**config.mk**
```make
export PLATFORM = asap7
export DESIGN_NAME = mix_column_seq
export DESIGN_NICKNAME = d
export VERILOG_FILES = /design/src/rtl/aes_pkg.sv /design/src/rtl/mix_single_column.sv /design/src/rtl/mix_column_seq.sv
export SDC_FILE = /design/constraint.sdc
export NUM_CORES = 1
export LEC_CHECK = 0
export BUFFER_PORTS_ARGS = -buffer_cell BUFx2_ASAP7_75t_R
export CORE_ASPECT_RATIO = 0.8
export CORE_MARGIN = 1.5
export CORE_UTILIZATION = 48
export CORNER = BC
export DETAILED_ROUTE_END_ITERATION = 10
export PLACE_DENSITY = 0.74
export SYNTH_ARGS = -nofsm -noshare
export SYNTH_HDL_FRONTEND = slang
export SYNTH_SLANG_ARGS = --single-unit
```
**constraint.sdc**
```tcl
# times in ps, capacitances in fF
create_clock -name clk -period 250 [get_ports clk]
set_input_delay 37.5 -clock clk [delete_from_list [all_inputs] [get_ports clk]]
set_output_delay 37.5 -clock clk [all_outputs]
set_load 5 [all_outputs]
```
**src/rtl/aes_pkg.sv**
```systemverilog
// Shared AES datapath definitions: widths, column payload, GF(2^8) helpers and
// the MixColumns sequencer state encoding.
package aes_pkg;

  localparam int unsigned AES_STATE_W  = 128;
  localparam int unsigned AES_COL_W    = 32;
  localparam int unsigned AES_NUM_COLS = AES_STATE_W / AES_COL_W;
  localparam logic [7:0]  AES_GF_POLY  = 8'h1b;

  // One state column; row 0 sits in the least significant byte.
  typedef struct packed {
    logic [7:0] r3;
    logic [7:0] r2;
    logic [7:0] r1;
    logic [7:0] r0;
  } aes_col_t;

  typedef enum logic [1:0] {
    IDLE = 2'd0,
    BUSY = 2'd1,
    DONE = 2'd2
  } mix_state_t;

  function automatic logic [7:0] xtime(input logic [7:0] x);
    return {x[6:0], 1'b0} ^ (x[7] ? AES_GF_POLY : 8'h00);
  endfunction

  function automatic logic [7:0] mul3(input logic [7:0] x);
    return xtime(x) ^ x;
  endfunction

endpackage

```
**src/rtl/mix_single_column.sv**
```systemverilog
// Combinational forward MixColumns of one 32-bit column.
module mix_single_column
  import aes_pkg::*;
(
  input  logic [AES_COL_W-1:0] col,
  output logic [AES_COL_W-1:0] mixed
);

  aes_col_t a;
  aes_col_t b;

  always_comb begin
    a    = aes_col_t'(col);
    b.r0 = xtime(a.r0) ^ mul3(a.r1) ^ a.r2        ^ a.r3;
    b.r1 = a.r0        ^ xtime(a.r1) ^ mul3(a.r2) ^ a.r3;
    b.r2 = a.r0        ^ a.r1        ^ xtime(a.r2) ^ mul3(a.r3);
    b.r3 = mul3(a.r0)  ^ a.r1        ^ a.r2        ^ xtime(a.r3);
  end

  assign mixed = b;

endmodule

```
**src/rtl/mix_column_seq.sv**
```systemverilog
// Column-serial AES MixColumns with valid/ready on both sides; COLS_PER_CYCLE
// column engines are time-shared over the four columns of a working register.
module mix_column_seq
  import aes_pkg::*;
#(
  parameter int unsigned COLS_PER_CYCLE = 1
) (
  input  logic                   clk,
  input  logic                   rst,
  input  logic                   in_valid,
  output logic                   in_ready,
  input  logic [AES_STATE_W-1:0] in_state,
  output logic                   out_valid,
  input  logic                   out_ready,
  output logic [AES_STATE_W-1:0] out_state
);

  if (!(COLS_PER_CYCLE == 1 || COLS_PER_CYCLE == 2 || COLS_PER_CYCLE == 4)) begin : g_bad_cpc
    $error("mix_column_seq: COLS_PER_CYCLE must be 1, 2 or 4");
  end

  localparam logic [1:0] COL_STEP = 2'(COLS_PER_CYCLE);
  localparam logic [1:0] LAST_IDX = 2'(AES_NUM_COLS - COLS_PER_CYCLE);

  mix_state_t state_q, state_d;
  logic [1:0] col_idx_q, col_idx_d;
  logic [AES_NUM_COLS-1:0][AES_COL_W-1:0] work_q, work_d;

  logic [1:0]           eng_idx [COLS_PER_CYCLE];
  logic [AES_COL_W-1:0] eng_out [COLS_PER_CYCLE];

  // Engine e works on column col_idx+e of the current group.
  for (genvar e = 0; e < COLS_PER_CYCLE; e++) begin : g_eng
    assign eng_idx[e] = col_idx_q + 2'(e);
    mix_single_column u_col (
      .col   (work_q[eng_idx[e]]),
      .mixed (eng_out[e])
    );
  end

  always_ff @(posedge clk) begin
    if (rst) begin
      state_q   <= IDLE;
      col_idx_q <= 2'd0;
      work_q    <= '0;
    end else begin
      state_q   <= state_d;
      col_idx_q <= col_idx_d;
      work_q    <= work_d;
    end
  end

  always_comb begin
    state_d   = state_q;
    col_idx_d = col_idx_q;
    work_d    = work_q;
    in_ready  = 1'b0;
    unique case (state_q)
      IDLE: begin
        in_ready = 1'b1;
        if (in_valid) begin
          work_d    = in_state;
          col_idx_d = 2'd0;
          state_d   = BUSY;
        end
      end
      BUSY: begin
        for (int e = 0; e < int'(COLS_PER_CYCLE); e++) begin
          work_d[eng_idx[e]] = eng_out[e];
        end
        if (col_idx_q == LAST_IDX) begin
          state_d = DONE;
        end else begin
          col_idx_d = col_idx_q + COL_STEP;
        end
      end
      DONE: begin
        // Draining and refilling in the same cycle keeps back-to-back throughput.
        in_ready = out_ready;
        if (out_ready) begin
          if (in_valid) begin
            work_d    = in_state;
            col_idx_d = 2'd0;
            state_d   = BUSY;
          end else begin
            state_d = IDLE;
          end
        end
      end
      default: state_d = IDLE;
    endcase
  end

  assign out_valid = (state_q == DONE);
  assign out_state = work_q;

endmodule

```
**asap7_excerpts/config.mk**
```make
# Excerpt of asap7/config.mk
# The design's config.mk overrides what is set with ?=.
export DONT_USE_CELLS          = *x1p*_ASAP7* *xp*_ASAP7*
export DONT_USE_CELLS          += SDF* ICG*
export PLACE_DENSITY ?= 0.60
export MIN_ROUTING_LAYER       ?= M2
export MIN_CLK_ROUTING_LAYER   ?= M4
export MAX_ROUTING_LAYER       ?= M7
```
**asap7_excerpts/tech.lef**
```lef
# Excerpt of asap7/lef/asap7_tech_1x_201209.lef
LAYER M1
  TYPE ROUTING ;
  DIRECTION VERTICAL ;
  PITCH 0.036 ;
  WIDTH 0.018 ;
END M1
LAYER M2
  TYPE ROUTING ;
  DIRECTION HORIZONTAL ;
  WIDTH 0.018 ;
  PITCH 0.045 0.036 ;
END M2
LAYER M3
  TYPE ROUTING ;
  DIRECTION VERTICAL ;
  PITCH 0.036 ;
  WIDTH 0.018 ;
END M3
LAYER M4
  TYPE ROUTING ;
  DIRECTION HORIZONTAL ;
  PITCH 0.048 ;
  WIDTH 0.024 ;
END M4
LAYER M5
  TYPE ROUTING ;
  DIRECTION VERTICAL ;
  PITCH 0.048 ;
  WIDTH 0.024 ;
END M5
LAYER M6
  TYPE ROUTING ;
  DIRECTION HORIZONTAL ;
  PITCH 0.064 ;
  WIDTH 0.032 ;
END M6
LAYER M7
  TYPE ROUTING ;
  DIRECTION VERTICAL ;
  PITCH 0.064 ;
  WIDTH 0.032 ;
  TYPE ROUTING ;
  DIRECTION VERTICAL ;
END M7
# Excerpt of asap7/lef/asap7sc7p5t_28_R_1x_220121a.lef
SITE asap7sc7p5t
  CLASS CORE ;
  SIZE 0.054 BY 0.270 ;
END asap7sc7p5t
```
**asap7_excerpts/setRC.tcl**
```tcl
# Excerpt of asap7/setRC.tcl
# Resistance in kohm and capacitance in fF, per um of wire. Final timing uses extracted values instead.
set_layer_rc -layer M2 -resistance 4.62311E-02 -capacitance 1.84542E-01
set_layer_rc -layer M3 -resistance 3.63251E-02 -capacitance 1.53955E-01
set_layer_rc -layer M4 -resistance 2.03083E-02 -capacitance 1.89434E-01
set_layer_rc -layer M5 -resistance 1.93005E-02 -capacitance 1.71593E-01
set_layer_rc -layer M6 -resistance 1.18619E-02 -capacitance 1.76146E-01
set_layer_rc -layer M7 -resistance 1.25311E-02 -capacitance 1.47030E-01
set_wire_rc -signal -resistance 3.23151E-02 -capacitance 1.73323E-01
set_wire_rc -clock -resistance 5.13971E-02 -capacitance 1.44549E-01
```
**asap7_excerpts/cells.lib**
```liberty
/* Parts of the Liberty data used for synthesis and timing (excerpt, values as in the source). It
   holds, for a selection of cell families, the type with the most total area after synthesis of run
   1. It also covers part of the worst setup path after synthesis of run 1. Delay tables are given
   for some arcs of that path. Of an arc's conditions, only those that set its delay on the path are
   kept. Further tables are examples, with their first few index points only. Units and nominal
   conditions, the same in each file, are given once. Everything else is left out. */
/* asap7/lib/NLDM/asap7sc7p5t_AO_RVT_FF_nldm_211120.lib.gz */
library (asap7sc7p5t_AO_RVT_FF_nldm_211120) {
  delay_model : table_lookup;
  capacitive_load_unit (1,ff);
  leakage_power_unit : "1pW";
  time_unit : "1ps";
  voltage_unit : "1V";
  input_threshold_pct_fall : 50;
  input_threshold_pct_rise : 50;
  nom_temperature : 0;
  nom_voltage : 0.77;
  output_threshold_pct_fall : 50;
  output_threshold_pct_rise : 50;
  slew_lower_threshold_pct_fall : 10;
  slew_lower_threshold_pct_rise : 10;
  slew_upper_threshold_pct_fall : 90;
  slew_upper_threshold_pct_rise : 90;
  operating_conditions (PVT_0P77V_0C) {
    process : 1;
    temperature : 0;
    voltage : 0.77;
  }
  cell (AO21x1_ASAP7_75t_R) {
    area : 0.08748;
    leakage_power () {
      value : 82.0151;
    }
    pin (Y) {
      direction : output;
      function : "(A1 * A2) + (B)";
      max_capacitance : 46.08;
    }
    pin (A1) {
      direction : input;
      capacitance : 0.620008;
      rise_capacitance : 0.620008;
      fall_capacitance : 0.611597;
    }
    pin (A2) {
      direction : input;
      capacitance : 0.634173;
      rise_capacitance : 0.634173;
      fall_capacitance : 0.634001;
    }
    pin (B) {
      direction : input;
      capacitance : 0.634463;
      rise_capacitance : 0.626818;
      fall_capacitance : 0.634463;
    }
  }
}
/* asap7/lib/NLDM/asap7sc7p5t_INVBUF_RVT_FF_nldm_220122.lib.gz */
library (asap7sc7p5t_INVBUF_RVT_FF_nldm_211120) {
  lu_table_template (delay_template_7x7_x1) {
    variable_1 : input_net_transition;
    variable_2 : total_output_net_capacitance;
  }
  cell (BUFx6f_ASAP7_75t_R) {
    area : 0.1458;
    pin (Y) {
      direction : output;
      function : "A";
      max_capacitance : 184.32;
      timing () {
        related_pin : "A";
        timing_sense : positive_unate;
        timing_type : combinational;
        cell_rise (delay_template_7x7_x1) {
          index_1 ("5, 10, 20, 40, 80, 160, 320");
          index_2 ("2.88, 5.76, 11.52, 23.04, 46.08, 92.16, 184.32");
          values ( \
            "11.1796, 12.8783, 15.8158, 21.211, 31.6714, 52.4367, 93.878", \
            "12.7552, 14.4453, 17.3573, 22.7503, 33.1754, 54.0266, 95.4381", \
            "15.2904, 17.0001, 19.9247, 25.3504, 35.7968, 56.5456, 97.9057", \
            "18.7636, 20.5212, 23.5191, 28.9429, 39.4394, 60.216, 101.649", \
            "23.2679, 25.1298, 28.2278, 33.6601, 44.03, 64.9119, 106.453", \
            "28.7549, 30.8306, 34.1025, 39.6278, 50.11, 70.8639, 112.367", \
            "34.8474, 37.2272, 40.9109, 46.8083, 57.3144, 77.7961, 119.399" \
          );
        }
      }
    }
    pin (A) {
      direction : input;
      capacitance : 1.33316;
      rise_capacitance : 1.33316;
      fall_capacitance : 1.32962;
    }
  }
}
/* asap7/lib/NLDM/asap7sc7p5t_OA_RVT_FF_nldm_211120.lib.gz */
library (asap7sc7p5t_OA_RVT_FF_nldm_211120) {
  lu_table_template (delay_template_7x7_x1) {
    variable_1 : input_net_transition;
    variable_2 : total_output_net_capacitance;
  }
  cell (OA211x2_ASAP7_75t_R) {
    area : 0.11664;
    leakage_power () {
      value : 109.87;
    }
    pin (Y) {
      direction : output;
      function : "(A1 * B * C) + (A2 * B * C)";
      max_capacitance : 92.16;
      timing () {
        related_pin : "B";
        timing_sense : positive_unate;
        timing_type : combinational;
        when : "(A1 * A2 * C)";
        cell_fall (delay_template_7x7_x1) {
          index_1 ("5, 10, 20, 40, 80, 160, 320");
          index_2 ("1.44, 2.88, 5.76, 11.52, 23.04, 46.08, 92.16");
          values ( \
            "25.5709, 28.4498, 33.0229, 40.6906, 54.6497, 81.6411, 135.344", \
            "27.1545, 30.0301, 34.6137, 42.2793, 56.2518, 83.2508, 136.919", \
            "30.2822, 33.1619, 37.7473, 45.4664, 59.4371, 86.4662, 140.152", \
            "37.2423, 40.0897, 44.6696, 52.339, 66.1468, 93.1346, 146.809", \
            "48.6831, 51.7503, 56.5542, 64.3494, 78.3568, 105.297, 158.872", \
            "65.2794, 68.6959, 73.9071, 82.1731, 96.3258, 123.216, 176.919", \
            "90.0987, 93.9446, 99.7867, 108.586, 123.282, 150.49, 204.032" \
          );
        }
      }
    }
    pin (A1) {
      direction : input;
      capacitance : 0.541166;
      rise_capacitance : 0.536639;
      fall_capacitance : 0.541166;
    }
    pin (A2) {
      direction : input;
      capacitance : 0.570419;
      rise_capacitance : 0.570067;
      fall_capacitance : 0.570419;
    }
    pin (B) {
      direction : input;
      capacitance : 0.437017;
      rise_capacitance : 0.437017;
      fall_capacitance : 0.430291;
    }
    pin (C) {
      direction : input;
      capacitance : 0.447261;
      rise_capacitance : 0.447261;
      fall_capacitance : 0.439142;
    }
  }
}
/* asap7/lib/NLDM/asap7sc7p5t_SIMPLE_RVT_FF_nldm_211120.lib.gz */
library (asap7sc7p5t_SIMPLE_RVT_FF_nldm_250407) {
  lu_table_template (delay_template_7x7) {
    variable_1 : input_net_transition;
    variable_2 : total_output_net_capacitance;
  }
  cell (NAND2x1_ASAP7_75t_R) {
    area : 0.08748;
    cell_leakage_power : 73.0228;
    leakage_power () {
      value : 73.0228;
    }
    pin (Y) {
      direction : output;
      function : "(!A) + (!B)";
      max_capacitance : 46.08;
    }
    pin (A) {
      direction : input;
      capacitance : 1.07898;
      rise_capacitance : 1.07898;
      fall_capacitance : 1.04531;
    }
    pin (B) {
      direction : input;
      capacitance : 1.08055;
      rise_capacitance : 1.07894;
      fall_capacitance : 1.08055;
    }
  }
  cell (XNOR2x2_ASAP7_75t_R) {
    area : 0.16038;
    cell_leakage_power : 154.365;
    leakage_power () {
      value : 154.365;
    }
    pin (Y) {
      direction : output;
      function : "(A * B) + (!A * !B)";
      max_capacitance : 92.16;
      timing () {
        related_pin : "B";
        timing_sense : negative_unate;
        timing_type : combinational;
        when : "!A";
        cell_fall (delay_template_7x7) {
          index_1 ("5, 10, 20, 40, 80, 160, 320");
          index_2 ("1.44, 2.88, 5.76, 11.52, 23.04, 46.08, 92.16");
          values ( \
            "24.56, 27.1547, 31.4057, 38.8004, 52.5193, 79.3931, 132.907", \
            "25.7601, 28.3497, 32.6001, 39.9901, 53.7281, 80.5736, 134.113", \
            "27.6704, 30.2613, 34.5213, 41.9206, 55.6373, 82.525, 136.033", \
            "30.3133, 32.8804, 37.1038, 44.4967, 58.2212, 85.0833, 138.608", \
            "34.0129, 36.5606, 40.8017, 48.1692, 61.8567, 88.7215, 142.259", \
            "38.8308, 41.4018, 45.6585, 53.0398, 66.7461, 93.5975, 147.034", \
            "44.7823, 47.3656, 51.6344, 59.0338, 72.7726, 99.6366, 153.142" \
          );
        }
      }
    }
    pin (A) {
      direction : input;
      capacitance : 1.08224;
      rise_capacitance : 1.07583;
      fall_capacitance : 1.08224;
    }
    pin (B) {
      direction : input;
      capacitance : 1.01434;
      rise_capacitance : 1.01434;
      fall_capacitance : 0.918217;
    }
  }
}
/* asap7/lib/NLDM/asap7sc7p5t_SEQ_RVT_FF_nldm_220123.lib */
library (asap7sc7p5t_SEQ_RVT_FF_nldm_220123) {
  power_lut_template (passive_power_template_7x1) {
    variable_1 : input_transition_time;
  }
  cell (DFFHQNx1_ASAP7_75t_R) {
    area : 0.2916;
    leakage_power () {
      value : 150.698;
    }
    pin (QN) {
      direction : output;
      function : "IQN";
      max_capacitance : 46.08;
    }
    pin (CLK) {
      direction : input;
      capacitance : 0.52201;
      rise_capacitance : 0.517449;
      fall_capacitance : 0.52201;
      internal_power () {
        when : "(!D * !QN)";
        fall_power (passive_power_template_7x1) {
          index_1 ("5, 10, 20");
          values ( \
            "0.729938, 0.724046, 0.718802" \
          );
        }
      }
    }
    pin (D) {
      direction : input;
      capacitance : 0.62135;
      rise_capacitance : 0.62135;
      fall_capacitance : 0.619256;
    }
    ff (IQN,IQNN) {
      clocked_on : "CLK";
      next_state : "!D";
    }
  }
}
```
* After elaboration in Yosys (flattened, before gate mapping)
Index checks and enable logic that the tools add are counted.
** Word-level totals
- Logic and storage cells :: 64
- Output and inout bits :: 130
- Bits in registers :: 132
- Input bits :: 132
** Cells by class
- Bitwise operators :: 20
- Reductions and logical operators :: 6
- Magnitude comparators :: 2
- Mux-type cells :: 22
- Eq/ne operators :: 7
- Add/sub/neg operators :: 1
** Operator list (number)
- $pmux W128 S3 :: 1
- $mux W128 :: 2
- $xor A8 B8 Y8 :: 18
- $bwmux W128 :: 1
- $bmux W32 S2 :: 1
- $demux W32 S2 :: 1
- $mux W32 :: 2
- $mux W5 :: 4
- $xor A8 B5 Y8 :: 2
- $mux W2 :: 6
- $pmux W2 S3 :: 2
- $ne A2 B2 Y1 const B :: 3
- $reduce_and A3 Y1 :: 2
- $eq A2 B2 Y1 const B :: 2
- $lt A2 B3 Y1 const B :: 1
- $reduce_bool A3 Y1 :: 1
- $add A2 B1 Y2 const B :: 1
- $eq A2 B1 Y1 const B :: 1
- $ge A2 B1 Y1 const B :: 1
- $logic_not A2 Y1 :: 1
- $ne A2 B1 Y1 const B :: 1
- $pmux W1 S2 :: 1
- $reduce_and A2 Y1 :: 1
- $logic_and A1 B1 Y1 :: 1
- $mux W1 :: 1

* Depth between registers and ports, before layout
Gate-level depths: netlist of run 1.
- Word-level depth :: 10
- Gate-level depth with buffers :: 10

* Modules after synthesis
From an unflattened synthesis of run 1, not the netlist that was laid out.
** Second synthesis, totals
- Cell total of the unflattened synthesis :: 1045
- Area, all modules :: 127.852 sq um
** Modules (own cells, without submodules)
- mix_column_seq :: sequential area each 38.491 sq um, cells each 933, instances 1, area each 109.656 sq um
- mix_single_column :: sequential area each 0.000 sq um, cells each 112, instances 1, area each 18.196 sq um

* Worst setup path before layout of run 1
OpenSTA, ideal clock, no wires.
- Kind :: flip-flop to flip-flop
- From :: register col_idx_q[0]
- To :: register work_q, in the netlist out_state[119]
- Clock period less this slack :: 236.7 ps
- Data arrival time :: 221.5 ps
- Setup slack :: 13.3 ps
- Data required time :: 234.8 ps
- Path buffers :: 2
- Stages on the path, launching flop included :: 10
- Path through :: DFFHQNx1 -> BUFx6f -> BUFx12f -> NAND2x1 -> OA211x2 -> NOR2x2 -> XOR2x2 -> XNOR2x2 -> XNOR2x2 -> OA211x2
** On the way
- Cells in the longest elaborated chain, start to end :: 7
- Elaborated cells between the ends (all ways) :: 15
- Classes of those cells :: order compare (2); mux (6); bitwise (6); reduce/logical (1)
** RTL lines
- start, declared :: RTL line mix_column_seq.sv:26 : logic [1:0] col_idx_q, col_idx_d;
- start signal, assigned :: RTL line mix_column_seq.sv:48 : col_idx_q <= col_idx_d;
- $bmux W32 S2 :: RTL line mix_column_seq.sv:36 : .col (work_q[eng_idx[e]]),
- $mux W32 (implied by the code) :: RTL line mix_column_seq.sv:36
- $xor A8 B8 Y8 (tied with other cells) :: RTL line mix_single_column.sv:16 : b.r2 = a.r0 ^ a.r1 ^ xtime(a.r2) ^ mul3(a.r3);
- $xor A8 B8 Y8, on equally long branches :: RTL line mix_single_column.sv:16, aes_pkg.sv:29
- $xor A8 B8 Y8 :: RTL line mix_single_column.sv:16
- $bwmux W128 * :: RTL line mix_column_seq.sv:69 : work_d[eng_idx[e]] = eng_out[e];
- $pmux W128 S3 * :: RTL line mix_column_seq.sv:58 : unique case (state_q)
- end signal, assigned :: RTL line mix_column_seq.sv:49 : work_q <= work_d;
- end, declared :: RTL line mix_column_seq.sv:27 : logic [AES_NUM_COLS-1:0][AES_COL_W-1:0] work_q, work_d;
Every way passes the cells marked *; elsewhere a longest branch is shown, timed or not. The select of a mux whose other input is x is not followed.
A chain may end at the register's enable or synchronous reset.

* Final worst setup path of run 1
- From :: register col_idx_q[0]
- To :: register work_q, in the netlist out_state[75]
** On the way
- Cells in the longest elaborated chain, start to end :: 9
- Elaborated cells between the ends (all ways) :: 17
- Classes of those cells :: order compare (2); mux (8); bitwise (6); reduce/logical (1)
** RTL lines
- $bmux W32 S2 :: RTL line mix_column_seq.sv:36
- $mux W32 (implied by the code) :: RTL line mix_column_seq.sv:36
- $mux W5 :: RTL line aes_pkg.sv:25 : return {x[6:0], 1'b0} ^ (x[7] ? AES_GF_POLY : 8'h00);
- $xor A8 B8 Y8 :: RTL line aes_pkg.sv:25
- $xor A8 B8 Y8, on equally long branches :: RTL line mix_single_column.sv:15, aes_pkg.sv:29
- $xor A8 B8 Y8 (2 in a row) :: RTL line mix_single_column.sv:15 : b.r1 = a.r0 ^ xtime(a.r1) ^ mul3(a.r2) ^ a.r3;
- $bwmux W128 * :: RTL line mix_column_seq.sv:69
- $pmux W128 S3 * :: RTL line mix_column_seq.sv:58
Marks and branches as above.

* Use of the excerpt's cells after synthesis of run 1
** Cells by type
- DFFHQNx1 :: number 132, area of all instances 38.491 sq um
- OA211x2 :: number 188, area of all instances 21.928 sq um
- NAND2x1 :: number 196, area of all instances 17.146 sq um
- AO21x1 :: number 105, area of all instances 9.185 sq um
- XNOR2x2 :: number 53, area of all instances 8.500 sq um
- BUFx6f :: number 9, area of all instances 1.312 sq um
- other types (20) :: number 464, area of all instances 42.544 sq um
- all cells :: number 1147, area of all instances 139.108 sq um

* Slew, load and delay along the worst setup path after synthesis of run 1
OpenSTA, ideal clock, no wires.
** Launch
- Kind :: flip-flop to flip-flop
- Launch clock arrival :: 0.0 ps
** Arc by arc
- DFFHQNx1 :: pins CLK->QN, transitions rise->rise, slew at the input 0.0 ps, fanout 1, load capacitance 1.33 fF, cell delay 35.1 ps, output arrival 35.1 ps
- BUFx6f :: pins A->Y, transitions rise->rise, slew at the input 16.7 ps, fanout 9, load capacitance 12.41 fF, cell delay 19.5 ps, output arrival 54.5 ps
- BUFx12f :: pins A->Y, transitions rise->rise, slew at the input 16.0 ps, fanout 10, load capacitance 12.06 fF, cell delay 16.8 ps, output arrival 71.3 ps
- NAND2x1 :: pins A->Y, transitions rise->fall, slew at the input 10.9 ps, fanout 1, load capacitance 0.43 fF, cell delay 5.9 ps, output arrival 77.3 ps
- OA211x2 :: pins B->Y, transitions fall->fall, slew at the input 8.9 ps, fanout 1, load capacitance 2.22 fF, cell delay 28.4 ps, output arrival 105.7 ps
- NOR2x2 :: pins B->Y, transitions fall->rise, slew at the input 13.3 ps, fanout 7, load capacitance 9.39 fF, cell delay 19.2 ps, output arrival 124.8 ps
- XOR2x2 :: pins B->Y, transitions rise->rise, slew at the input 31.4 ps, fanout 1, load capacitance 1.01 fF, cell delay 30.1 ps, output arrival 154.9 ps
- XNOR2x2 :: pins B->Y, transitions rise->fall, slew at the input 8.1 ps, fanout 1, load capacitance 0.92 fF, cell delay 24.4 ps, output arrival 179.3 ps
- XNOR2x2 :: pins B->Y, transitions fall->rise, slew at the input 7.5 ps, fanout 4, load capacitance 2.41 fF, cell delay 22.5 ps, output arrival 201.8 ps
- OA211x2 :: pins A1->Y, transitions rise->rise, slew at the input 11.9 ps, fanout 1, load capacitance 0.62 fF, cell delay 19.7 ps, output arrival 221.5 ps
** At the end point
- Data arrival time :: 221.5 ps
- Data required time :: 234.8 ps
- Setup slack :: 13.3 ps

==> flow_summary_export.csv, run 1 <==
group,metric,value,unit
min_path,hold_class,"input pin to register",
sta,slew_headroom,68.9,%
worst_setup_path,worstReg2RegStart,"col_idx_q[0]$_SDFFE_PP0P_",
worst_setup_path,crit_path_frequent_cell,"OA211x2",
worst_setup_path,max_stage_delay,57,ps
yosys,synth_comb_area_leader,"compound AO/OA/AOI/OAI gates",
worst_setup_path,critPathCaptureType,"register",
floorplan,dieArea,402,um^2
yosys,synth_nets,1279,
routing,dr.pass1.iters,4,
sta,fin_crit,265,ps
worst_setup_path,path_class,"register to register",
power_and_ir_drop,p_per_area,33900,nW/um^2
yosys,netlist_instances,1147,
placed_design,dp_cells,1506,
layout,final_cell_mix,"268 x BUFx2, 195 x NAND2x1, 188 x OA211x2",
routing,wirelength,4.31,mm
placed_design,dp_hpwl,3.35,mm
layout,fin_cells,1549,
global_route,track_usage,12.6,%
floorplan,start_util,49.3,%
routing,vias,12000,
worst_setup_path,cpLargestDelayFamily,"XOR/XNOR gates",
cts,path_clk_slew,14,ps
yosys,synth-adder-area-share,0,%
job,drv_cap,0,
yosys,synthXorXnorAreaFrac,13.2,%
worst_setup_path,rrSetupSlack,-15,ps
cts,clock-sinks,132,
global_route,grt_first_pass_wirelength,6.19,mm
worst_setup_path,reg2reg_to,"out_state[75]$_SDFFE_PP0P_",
placed_design,globalplace.congestion,0.608,
cts,htree_levels,4,
worst_setup_path,crit_chain,"BUFx10 > NAND2x1 > OA211x2 > NOR2x2 > XOR2x2 > XNOR2x2 > XNOR2x1 > OA211x2",
min_path,whs_path_depth,3,
worst_setup_path,critPathSlowestCell,"DFFHQNx3",
routing,wl_per_cell,2.78,um
sta,worst_pin_slew,99.5,ps
sta,finClkSkew,4.41,ps
sta,finalCritPeriodShare,106,%
yosys,synthArstFlopShare,0,%
cts,cts_tree,"built",
outcome,violations,"negative setup slack",
yosys,synth_ff_type,"DFFHQNx1",
layout,area_growth,21.6,%
routing,drcViolationCount,0,
outcome,status,"complete, but fails checks",
placed_design,portBuffers,261,
cts,clk_latency,63,ps
yosys,synthesis.area,139,um^2
yosys,synth-simple-area-share,16.1,%
min_path,min_from,"in_state[82]",
yosys,synth_seq_cells,132,
sta,rsz0062_at_grt,"true",
global_route,grt_max_degree,39,
routing,vias_per_cell,7.78,
worst_setup_path,reg2regPathDepth,8,
floorplan,core_region_area,282,um^2
yosys,synth_cell_types,26,
floorplan,ios,262,
power_and_ir_drop,finalPower,5730,uW
power_and_ir_drop,p_leak,0.115,uW
yosys,yosysWarnings,1,
global_route,overflow,0,
floorplan,fp.dieH,18.2,um
routing,drt_iter0_drc,289,
yosys,synth_compound_area_share,33.4,%
layout,drive_gt1_share,55.1,%
yosys,avgSynthCellArea,0.121,um^2
sta,clock.fmax,3780,MHz
placed_design,place_ws,-11.0,ps
layout,fillers,1519,
layout,layout_commonest_cell,"BUFx2",
cts,cts_made_buffers,17,
yosys,seq_area_frac_synth,27.7,%
power_and_ir_drop,irDropWorstVdd,0.0135,V
worst_setup_path,worstPathArrival,319,ps
global_route,grt_pass1_vias,10600,
floorplan,row_count,55,
sta,setup_ws,-14.8,ps
worst_setup_path,cp_max_fo,37,
layout,antenna_cells,0,
worst_setup_path,timing.critical_path.depth,8,
routing,ant_nets,0,
sta,setup_tns,-731,ps
min_path,holdPathEnd,"out_state[82]$_SDFFE_PP0P_",
cts,cts_buffer_depth,2,
layout,fin_nets,1558,
sta,setup_violations,109,
worst_setup_path,cp_data_required_time,304,ps
sta,report.final.slew_viol_count,0,
cts,ctsRootBufferMaster,"BUFx4",
worst_setup_path,worst-path-buf-inv,1,
worst_setup_path,critPathLaunchType,"register",
floorplan,die_w,22.0,um
sta,hold_violations,0,
## registers in the layout, summed over array words and instances (netlist names)
| register | count |
|---|---|
| col_idx_q | 2 |
| out_state | 128 |
| state_q | 2 |
## synth_stat cells (3+ instances only)
cell type  count  area (um^2)
BUFx3          8        0.700
BUFx4f         4        0.467
XOR2x2        22         3.53
NOR2x2        17         2.48
XNOR2x2       53         8.50
XOR2x1         6         1.05
XNOR2x1       30         5.25
AO21x1       105         9.19
INVx1        136         5.95
BUFx2         62         4.52
AND3x1         4        0.350
BUFx6f         9         1.31
OR3x1          5        0.437
OA211x2      188         21.9
OAI21x1        3        0.350
AO221x1        4        0.583
NOR2x1        17         1.49
DFFHQNx1     132         38.5
NAND2x1      196         17.1
AOI21x1       13         1.52
OA21x2       125         12.8
## worst max-delay path by stage
stage | startpoint | end | slack [ps]
after floorplan | col_idx_q[0]$_SDFFE_PP0P_ | out_state[119]$_SDFFE_PP0P_ | 13
after global placement | col_idx_q[0]$_SDFFE_PP0P_ | out_state[76]$_SDFFE_PP0P_ | -9
after detailed placement | col_idx_q[0]$_SDFFE_PP0P_ | out_state[12]$_SDFFE_PP0P_ | -11
after CTS | col_idx_q[0]$_SDFFE_PP0P_ | out_state[119]$_SDFFE_PP0P_ | -5
after global routing | col_idx_q[0]$_SDFFE_PP0P_ | out_state[11]$_SDFFE_PP0P_ | -14
final | col_idx_q[0]$_SDFFE_PP0P_ | out_state[75]$_SDFFE_PP0P_ | -15
## where the power goes
group,switching [uW],internal [uW],total [uW]
clock network,384,500,883
registers,189,1120,1310
logic,1850,1690,3540
total,2430,3300,5730
## kinds of logic after synthesis
group / count (synthesis)
xor gates and xnor gates: 111
buffers and inverters: 221
and+or+nand+nor: 244
DFF: 132
AOI/OAI and AO/OA: 439
## tightest hold or removal path, stage by stage
cell    delay [ps]
BUFx2           10
AO21x1          15
OA21x2          16
## final cells by class
type	instances	area, um^2	area share, %
Clock buffer	20	4.16	2.46
Tap cell	110	3.21	1.90
Inverter	136	5.96	3.52
Clock inverter	12	1.33	0.784
Sequential cell	132	38.5	22.8
Multi-Input combinational cell	794	87.5	51.7
Timing Repair Buffer	345	28.5	16.8
## per-layer routing
layer / track usage (%) / part of all wire, % / routed length, um / up-vias
M6: 0 / 0 / 0 / 0
M1: - / - / - / 4379
M4: 5.28 / 16 / 687 / 189
M5: 3.66 / 5.0 / 216 / 4
M2: 31.7 / 39 / 1660 / 6369
M7: 0 / 0 / 0 / -
M3: 21.4 / 40 / 1740 / 1104
## timing repair
item | in CTS | in global routing
hold buffers | 7 | 0
setup buffers | 0 | 3
resized for setup | 7 | 4
setup endpoints to repair | 49 | 125
pin swaps | 5 | 5
hold endpoints to repair | 5 | 0
gates cloned | 0 | 1
## per-stage QoR
step	utilization, %	hold slack, ps	instance area, um^2
finish	59.9	3.62	169
detailed placement	57.5	52.9	162
CTS	59.7	1.33	169
global placement	57.5	52.3	162
global route	59.9	0.325	169
floorplan	-	32.2	139
Note: power is estimated with default switching activity, not from simulation.
==> run 2: changes to the inputs <==
--- a/config.mk
+++ b/config.mk
@@ -15,3 +15,4 @@
 export SYNTH_ARGS = -nofsm -noshare
 export SYNTH_HDL_FRONTEND = slang
 export SYNTH_SLANG_ARGS = --single-unit
+export TNS_END_PERCENT = 10
==> run 2 against run 1 <==
- the flow still finishes with violations (negative setup slack)
- clock power about the same
- register-to-register slack worse by 3 ps
- global-route usage about the same
- power about the same
- critical path depth unchanged
- hold slack got worse by 0.28 ps
- routed wire length shrank 0.30%
- combinational power about the same
- first-iteration DRC count grew 3.5%
- non-clock buffer count down 1
- via count rose by 0.14%
- core utilization is 0.067 points lower
- critical endpoint is now out_state[11]$_SDFFE_PP0P_
- largest power group unchanged
==> flow_summary_export.csv, run 2 (synthesis gave the netlist of run 1 again) <==
group,metric,value,unit
outcome,status,"complete, but fails checks",
outcome,violations,"negative setup slack",
floorplan,row_count,55,
routing,vias,12100,
worst_setup_path,worstPathArrival,322,ps
sta,whs,3.35,ps
sta,slew_headroom,69.6,%
min_path,whs_path_depth,3,
routing,dr.pass1.iters,4,
sta,setup_tns,-789,ps
min_path,hold_class,"input pin to register",
power_and_ir_drop,p_clk_share,15.4,%
routing,ant_nets,0,
cts,path_clk_slew,15,ps
layout,largest_reg_flops,128,
power_and_ir_drop,irDropWorstVdd,0.0135,V
placed_design,dp_cells,1506,
power_and_ir_drop,combPwrFrac,61.8,%
sta,clock.fmax,3740,MHz
placed_design,dp_hpwl,3.35,mm
cts,cts_tree,"built",
floorplan,ios,262,
routing,drcViolationCount,0,
placed_design,portBuffers,261,
worst_setup_path,cp_data_required_time,304,ps
layout,multi_input_area,87.5,um^2
sta,finalCritPeriodShare,107,%
worst_setup_path,reg2reg_to,"out_state[11]$_SDFFE_PP0P_",
job,drv_cap,0,
layout,fin_nets,1557,
power_and_ir_drop,netSwitchingFraction,42.4,%
cts,cts_buffer_depth,2,
sta,setup_violations,105,
worst_setup_path,cp_max_fo,37,
min_path,min_from,"in_state[82]",
sta,worst_pin_slew,97.4,ps
worst_setup_path,reg2regPathDepth,8,
global_route,grt_first_pass_wirelength,6.19,mm
worst_setup_path,max_stage_delay,57,ps
cts,ctsRootBufferMaster,"BUFx4",
layout,area_growth,21.5,%
floorplan,start_util,49.3,%
routing,wirelength,4.29,mm
cts,cts_made_buffers,17,
layout,fillers,1520,
layout,regArea,38.5,um^2
cts,htree_levels,4,
worst_setup_path,worstReg2RegStart,"col_idx_q[0]$_SDFFE_PP0P_",
worst_setup_path,cpLargestDelayFamily,"XOR/XNOR gates",
global_route,track_usage,12.6,%
worst_setup_path,rrSetupSlack,-18,ps
power_and_ir_drop,seq_power_share,22.8,%
min_path,holdPathEnd,"out_state[82]$_SDFFE_PP0P_",
worst_setup_path,crit_chain,"BUFx10 > NAND2x1 > OA211x2 > NOR2x2 > XOR2x2 > XNOR2x2 > XNOR2x1 > OA211x2",
floorplan,dieArea,402,um^2
routing,wl_per_cell,2.77,um
layout,fin_cells,1548,
layout,drive_gt1_share,55.1,%
layout,antenna_cells,0,
floorplan,die_w,22.0,um
layout,utilization,59.9,%
floorplan,fp.dieH,18.2,um
sta,finClkSkew,4.70,ps
cts,clk_latency,64,ps
global_route,grt_max_degree,39,
layout,final_cell_mix,"268 x BUFx2, 195 x NAND2x1, 188 x OA211x2",
sta,report.final.slew_viol_count,0,
worst_setup_path,critPathSlowestCell,"DFFHQNx3",
sta,fin_crit,268,ps
power_and_ir_drop,power.internal,3300,uW
cts,clock-sinks,132,
power_and_ir_drop,p_leak,0.115,uW
worst_setup_path,worst-path-buf-inv,1,
worst_setup_path,critPathLaunchType,"register",
layout,layout_commonest_cell,"BUFx2",
sta,rsz0062_at_grt,"true",
routing,drt_iter0_drc,299,
routing,vias_per_cell,7.79,
floorplan,core_region_area,282,um^2
global_route,overflow,0,
sta,setup_ws,-17.6,ps
placed_design,globalplace.congestion,0.608,
sta,hold_violations,0,
worst_setup_path,crit_path_frequent_cell,"OA211x2",
worst_setup_path,path_class,"register to register",
layout,fin_area,169,um^2
worst_setup_path,critPathCaptureType,"register",
global_route,grt_pass1_vias,10600,
power_and_ir_drop,switching_power,2430,uW
placed_design,post_dp_cell_area,162,um^2
power_and_ir_drop,p_per_area,33900,nW/um^2
==> run 2: changes by cell type in the layout (fill, tap and decap cells not counted) <==
cell	change
BUFx4f	+1
BUFx4	-1
BUFx10	-1
==> run 2: layer usage <==
| layer | up-vias | routed length, um | global-route usage, % |
|---|---|---|---|
| M1 | 4376 | - | - |
| M2 | 6463 | 1690 | 31.7 |
| M3 | 1036 | 1740 | 21.4 |
| M4 | 183 | 650 | 5.28 |
| M5 | 4 | 214 | 3.66 |
| M6 | 0 | 0 | 0 |
| M7 | - | 0 | 0 |
==> run 2: per-stage QoR <==
stage               setup slack [ps]  total power, uW
floorplan                       13.3             4030
global placement               -8.62             4800
detailed placement             -11.0             4820
CTS                            -4.72             5700
global route                   -14.0             5860
finish                         -17.6             5730
==> run 2: worst max path at each step <==
stage,from,endpoint,slack [ps],depth (start not counted)
finish,col_idx_q[0]$_SDFFE_PP0P_,out_state[11]$_SDFFE_PP0P_,-18,8
global route,col_idx_q[0]$_SDFFE_PP0P_,out_state[11]$_SDFFE_PP0P_,-14,8
CTS,col_idx_q[0]$_SDFFE_PP0P_,out_state[119]$_SDFFE_PP0P_,-5,8
detailed placement,col_idx_q[0]$_SDFFE_PP0P_,out_state[12]$_SDFFE_PP0P_,-11,8
global placement,col_idx_q[0]$_SDFFE_PP0P_,out_state[76]$_SDFFE_PP0P_,-9,8
floorplan,col_idx_q[0]$_SDFFE_PP0P_,out_state[119]$_SDFFE_PP0P_,13,9
==> run 2: layout make-up <==
cell class	count	share of cell area [%]
clock inverter	12	0.785
tap	110	1.90
inverter	136	3.53
multi-input combinational	794	51.8
clock buffer	20	2.46
timing repair buffer	344	16.8
sequential	132	22.8
==> run 2: power by group through the flow <==
stage / clock (uW) / sequential, uW / combinational [uW]
2_1_floorplan: 0 / 1300 / 2740
3_3_place_gp: 0 / 1330 / 3470
3_5_place_dp: 0 / 1330 / 3490
4_1_cts: 887 / 1300 / 3510
5_1_grt: 912 / 1320 / 3630
6_report: 884 / 1310 / 3540
==> run 2: what timing repair did <==
| item | in CTS | in global routing |
|---|---|---|
| endpoints found under the setup margin | 49 | 125 |
| hold endpoints to repair | 5 | 0 |
| cloned | 0 | 0 |
| setup buffers | 0 | 3 |
| hold buffers | 7 | 0 |
| pin swaps | 3 | 12 |
| resized for setup | 6 | 3 |
==> run 2: worst min-delay path, delay by kind of cell <==
family,cells,cell delay [ps]
compound gates,2,31
buf+inv,1,10
==> run 3: changes to the inputs <==
--- a/config.mk
+++ b/config.mk
@@ -8,10 +8,9 @@
 export BUFFER_PORTS_ARGS = -buffer_cell BUFx2_ASAP7_75t_R
 export CORE_ASPECT_RATIO = 0.8
 export CORE_MARGIN = 1.5
-export CORE_UTILIZATION = 48
+export CORE_UTILIZATION = 28
 export CORNER = BC
 export DETAILED_ROUTE_END_ITERATION = 10
-export PLACE_DENSITY = 0.74
 export SYNTH_ARGS = -nofsm -noshare
 export SYNTH_HDL_FRONTEND = slang
 export SYNTH_SLANG_ARGS = --single-unit
==> run 3 against run 2 <==
- the run still ends with negative setup slack unresolved
- hold slack gained 2.7 ps
- first-iteration DRC count grew 28%
- clock power grew 57%
- cell count grew 3.2%
- global-route usage shrank 3.5 points
- register-to-register slack lost 2 ps
- fmax shrank 0.79%
- via count grew 1.2%
- setup slack lost 2.1 ps
- power grew 9.7%
- critical path type unchanged
- critical endpoint is now out_state[9]$_SDFFE_PP0P_
==> flow_summary_export.csv, run 3 (synthesis gave the netlist of run 1 again) <==
group,metric,value,unit
global_route,grt-busiest-layer,"M2",
layout,drive_gt1_share,55.5,%
layout,antenna_cells,0,
global_route,grt_first_pass_wirelength,6.95,mm
layout,final_cell_mix,"275 x BUFx2, 194 x NAND2x1, 188 x OA211x2",
cts,cts_tree,"built",
job,drv_cap,0,
worst_setup_path,critPathCaptureType,"register",
sta,fin_crit,270,ps
power_and_ir_drop,irDropWorstVdd,0.0132,V
floorplan,dieArea,640,um^2
power_and_ir_drop,p_leak,0.120,uW
worst_setup_path,worstPathArrival,321,ps
outcome,status,"complete, but fails checks",
layout,layout_commonest_cell,"BUFx2",
worst_setup_path,critPathLaunchType,"register",
cts,cts_buffer_depth,2,
routing,drt_iter0_drc,384,
sta,setup_ws,-19.7,ps
routing,m2_length,1.99,mm
layout,area_growth,25.7,%
sta,hold_violations,0,
placed_design,globalplace.congestion,0.594,
sta,setup_violations,127,
routing,ant_nets,0,
sta,slew_headroom,52.0,%
worst_setup_path,crit_chain,"BUFx10 > NAND2x1 > OA211x2 > NOR2x2 > XNOR2x2 > XNOR2x2 > XNOR2x1 > OA211x2",
layout,fillers,2454,
sta,clock.fmax,3710,MHz
sta,worst_pin_slew,154,ps
cts,clk_latency,62,ps
routing,drcViolationCount,0,
floorplan,core_region_area,491,um^2
routing,vias,12200,
worst_setup_path,max_stage_delay,60,ps
sta,rsz0062_at_grt,"true",
floorplan,die_w,27.9,um
layout,multi_input_area,87.5,um^2
global_route,gr-usage-m4,4.17,%
floorplan,ios,262,
routing,vias_per_cell,7.64,
routing,wl_m4,626,um
floorplan,fp.dieH,22.9,um
global_route,grt_pass1_vias,10900,
floorplan,row_count,73,
cts,clock-sinks,132,
floorplan,start_util,28.4,%
placed_design,portBuffers,261,
global_route,use_m2,21.8,%
layout,regArea,38.5,um^2
worst_setup_path,cp_data_required_time,301,ps
worst_setup_path,path_class,"register to register",
placed_design,dp_hpwl,3.88,mm
layout,largest_reg_flops,128,
routing,wl_per_cell,3.09,um
cts,htree_levels,4,
placed_design,place_ws,-14.7,ps
worst_setup_path,critPathSlowestCell,"DFFHQNx3",
sta,finalCritPeriodShare,108,%
layout,utilization,35.6,%
min_path,hold_class,"input pin to register",
power_and_ir_drop,p_per_area,36000,nW/um^2
routing,dr.pass1.iters,4,
outcome,violations,"negative setup slack",
global_route,track_usage,9.02,%
sta,report.final.slew_viol_count,0,
routing,routed-wl-m3,2.13,mm
global_route,overflow,0,
global_route,grt_max_degree,57,
cts,ctsRootBufferMaster,"BUFx8",
sta,finClkSkew,6.30,ps
routing,wirelength,4.94,mm
cts,path_clk_slew,12,ps
cts,cts_made_buffers,17,
worst_setup_path,cp_max_fo,30,
layout,fin_nets,1570,
global_route,use_m3,16.1,%
[run 3: cell types whose count changed in the layout (fill, tap and decap cells not counted), moves of 2 or more]
cell     change
BUFx24       +2
BUFx12f      +3
BUFx6f       +5
BUFx10      -17
BUFx12       +3
BUFx2        +7
INVx3        -4
BUFx16f     +16
[run 3: metal layers]
layer,part of all wire [%],up-vias
M7,0,-
M6,0,0
M5,4.0,0
M4,13,202
M3,43,892
M2,40,6702
M1,-,4407
[run 3: report_power, final]
part	internal [uW]	leakage (uW)	switching [uW]
Combinational	1700	0.0897	1880
Clock	952	0.00869	440
Sequential	1120	0.0214	193
[run 3: worst paths after layout]
kind / end / slack [ps] / startpoint / depth (start not counted)
hold / removal: out_state[27]$_SDFFE_PP0P_ / 6 / in_state[27] / 4
setup reg to reg: out_state[9]$_SDFFE_PP0P_ / -20 / col_idx_q[0]$_SDFFE_PP0P_ / 8
hold reg to reg: out_state[123]$_SDFFE_PP0P_ / 53 / out_state[123]$_SDFFE_PP0P_ / 2
setup / recovery: out_state[9]$_SDFFE_PP0P_ / -20 / col_idx_q[0]$_SDFFE_PP0P_ / 8
[run 3: timing repair]
| item | CTS | global route |
|---|---|---|
| endpoints found under the hold margin | 10 | 0 |
| cloned | 0 | 1 |
| hold buffers | 14 | 0 |
| resized for setup | 12 | 7 |
| pin swaps | 14 | 5 |
| setup endpoints to repair | 87 | 128 |
| setup buffers | 1 | 0 |
[run 3: stage by stage]
stage | TNS (ps) | total power [uW] | cells | cell area (um^2) | hold slack [ps]
2_1_floorplan | 0 | 4030 | 1147 | 139 | 32.2
3_3_place_gp | -454 | 4860 | 1549 | 164 | 52.2
3_5_place_dp | -588 | 4870 | 1549 | 164 | 52.9
4_1_cts | -231 | 6280 | 1596 | 175 | 0.0276
5_1_grt | -1806 | 6440 | 1597 | 175 | 4.74
6_report | -1312 | 6290 | 1597 | 175 | 6.06
[run 3: final cells by class]
class / count / share of cell area, %
clock buffers: 25 / 4.57
repair buffers: 357 / 17.0
well taps: 146 / 2.43
flip-flops and latches: 132 / 22.0
inverters: 136 / 3.42
clock inverters: 7 / 0.534
multi-input cells: 794 / 50.0
[run 3: critical path, delay by kind of cell, from the launching register on]
kind	cells	cell delay, ps
AND/OR/NAND/NOR	2	28
buffers and inverters	1	26
XOR/XNOR	3	77
AO/OA/AOI/OAI	2	51
flip-flops	1	60
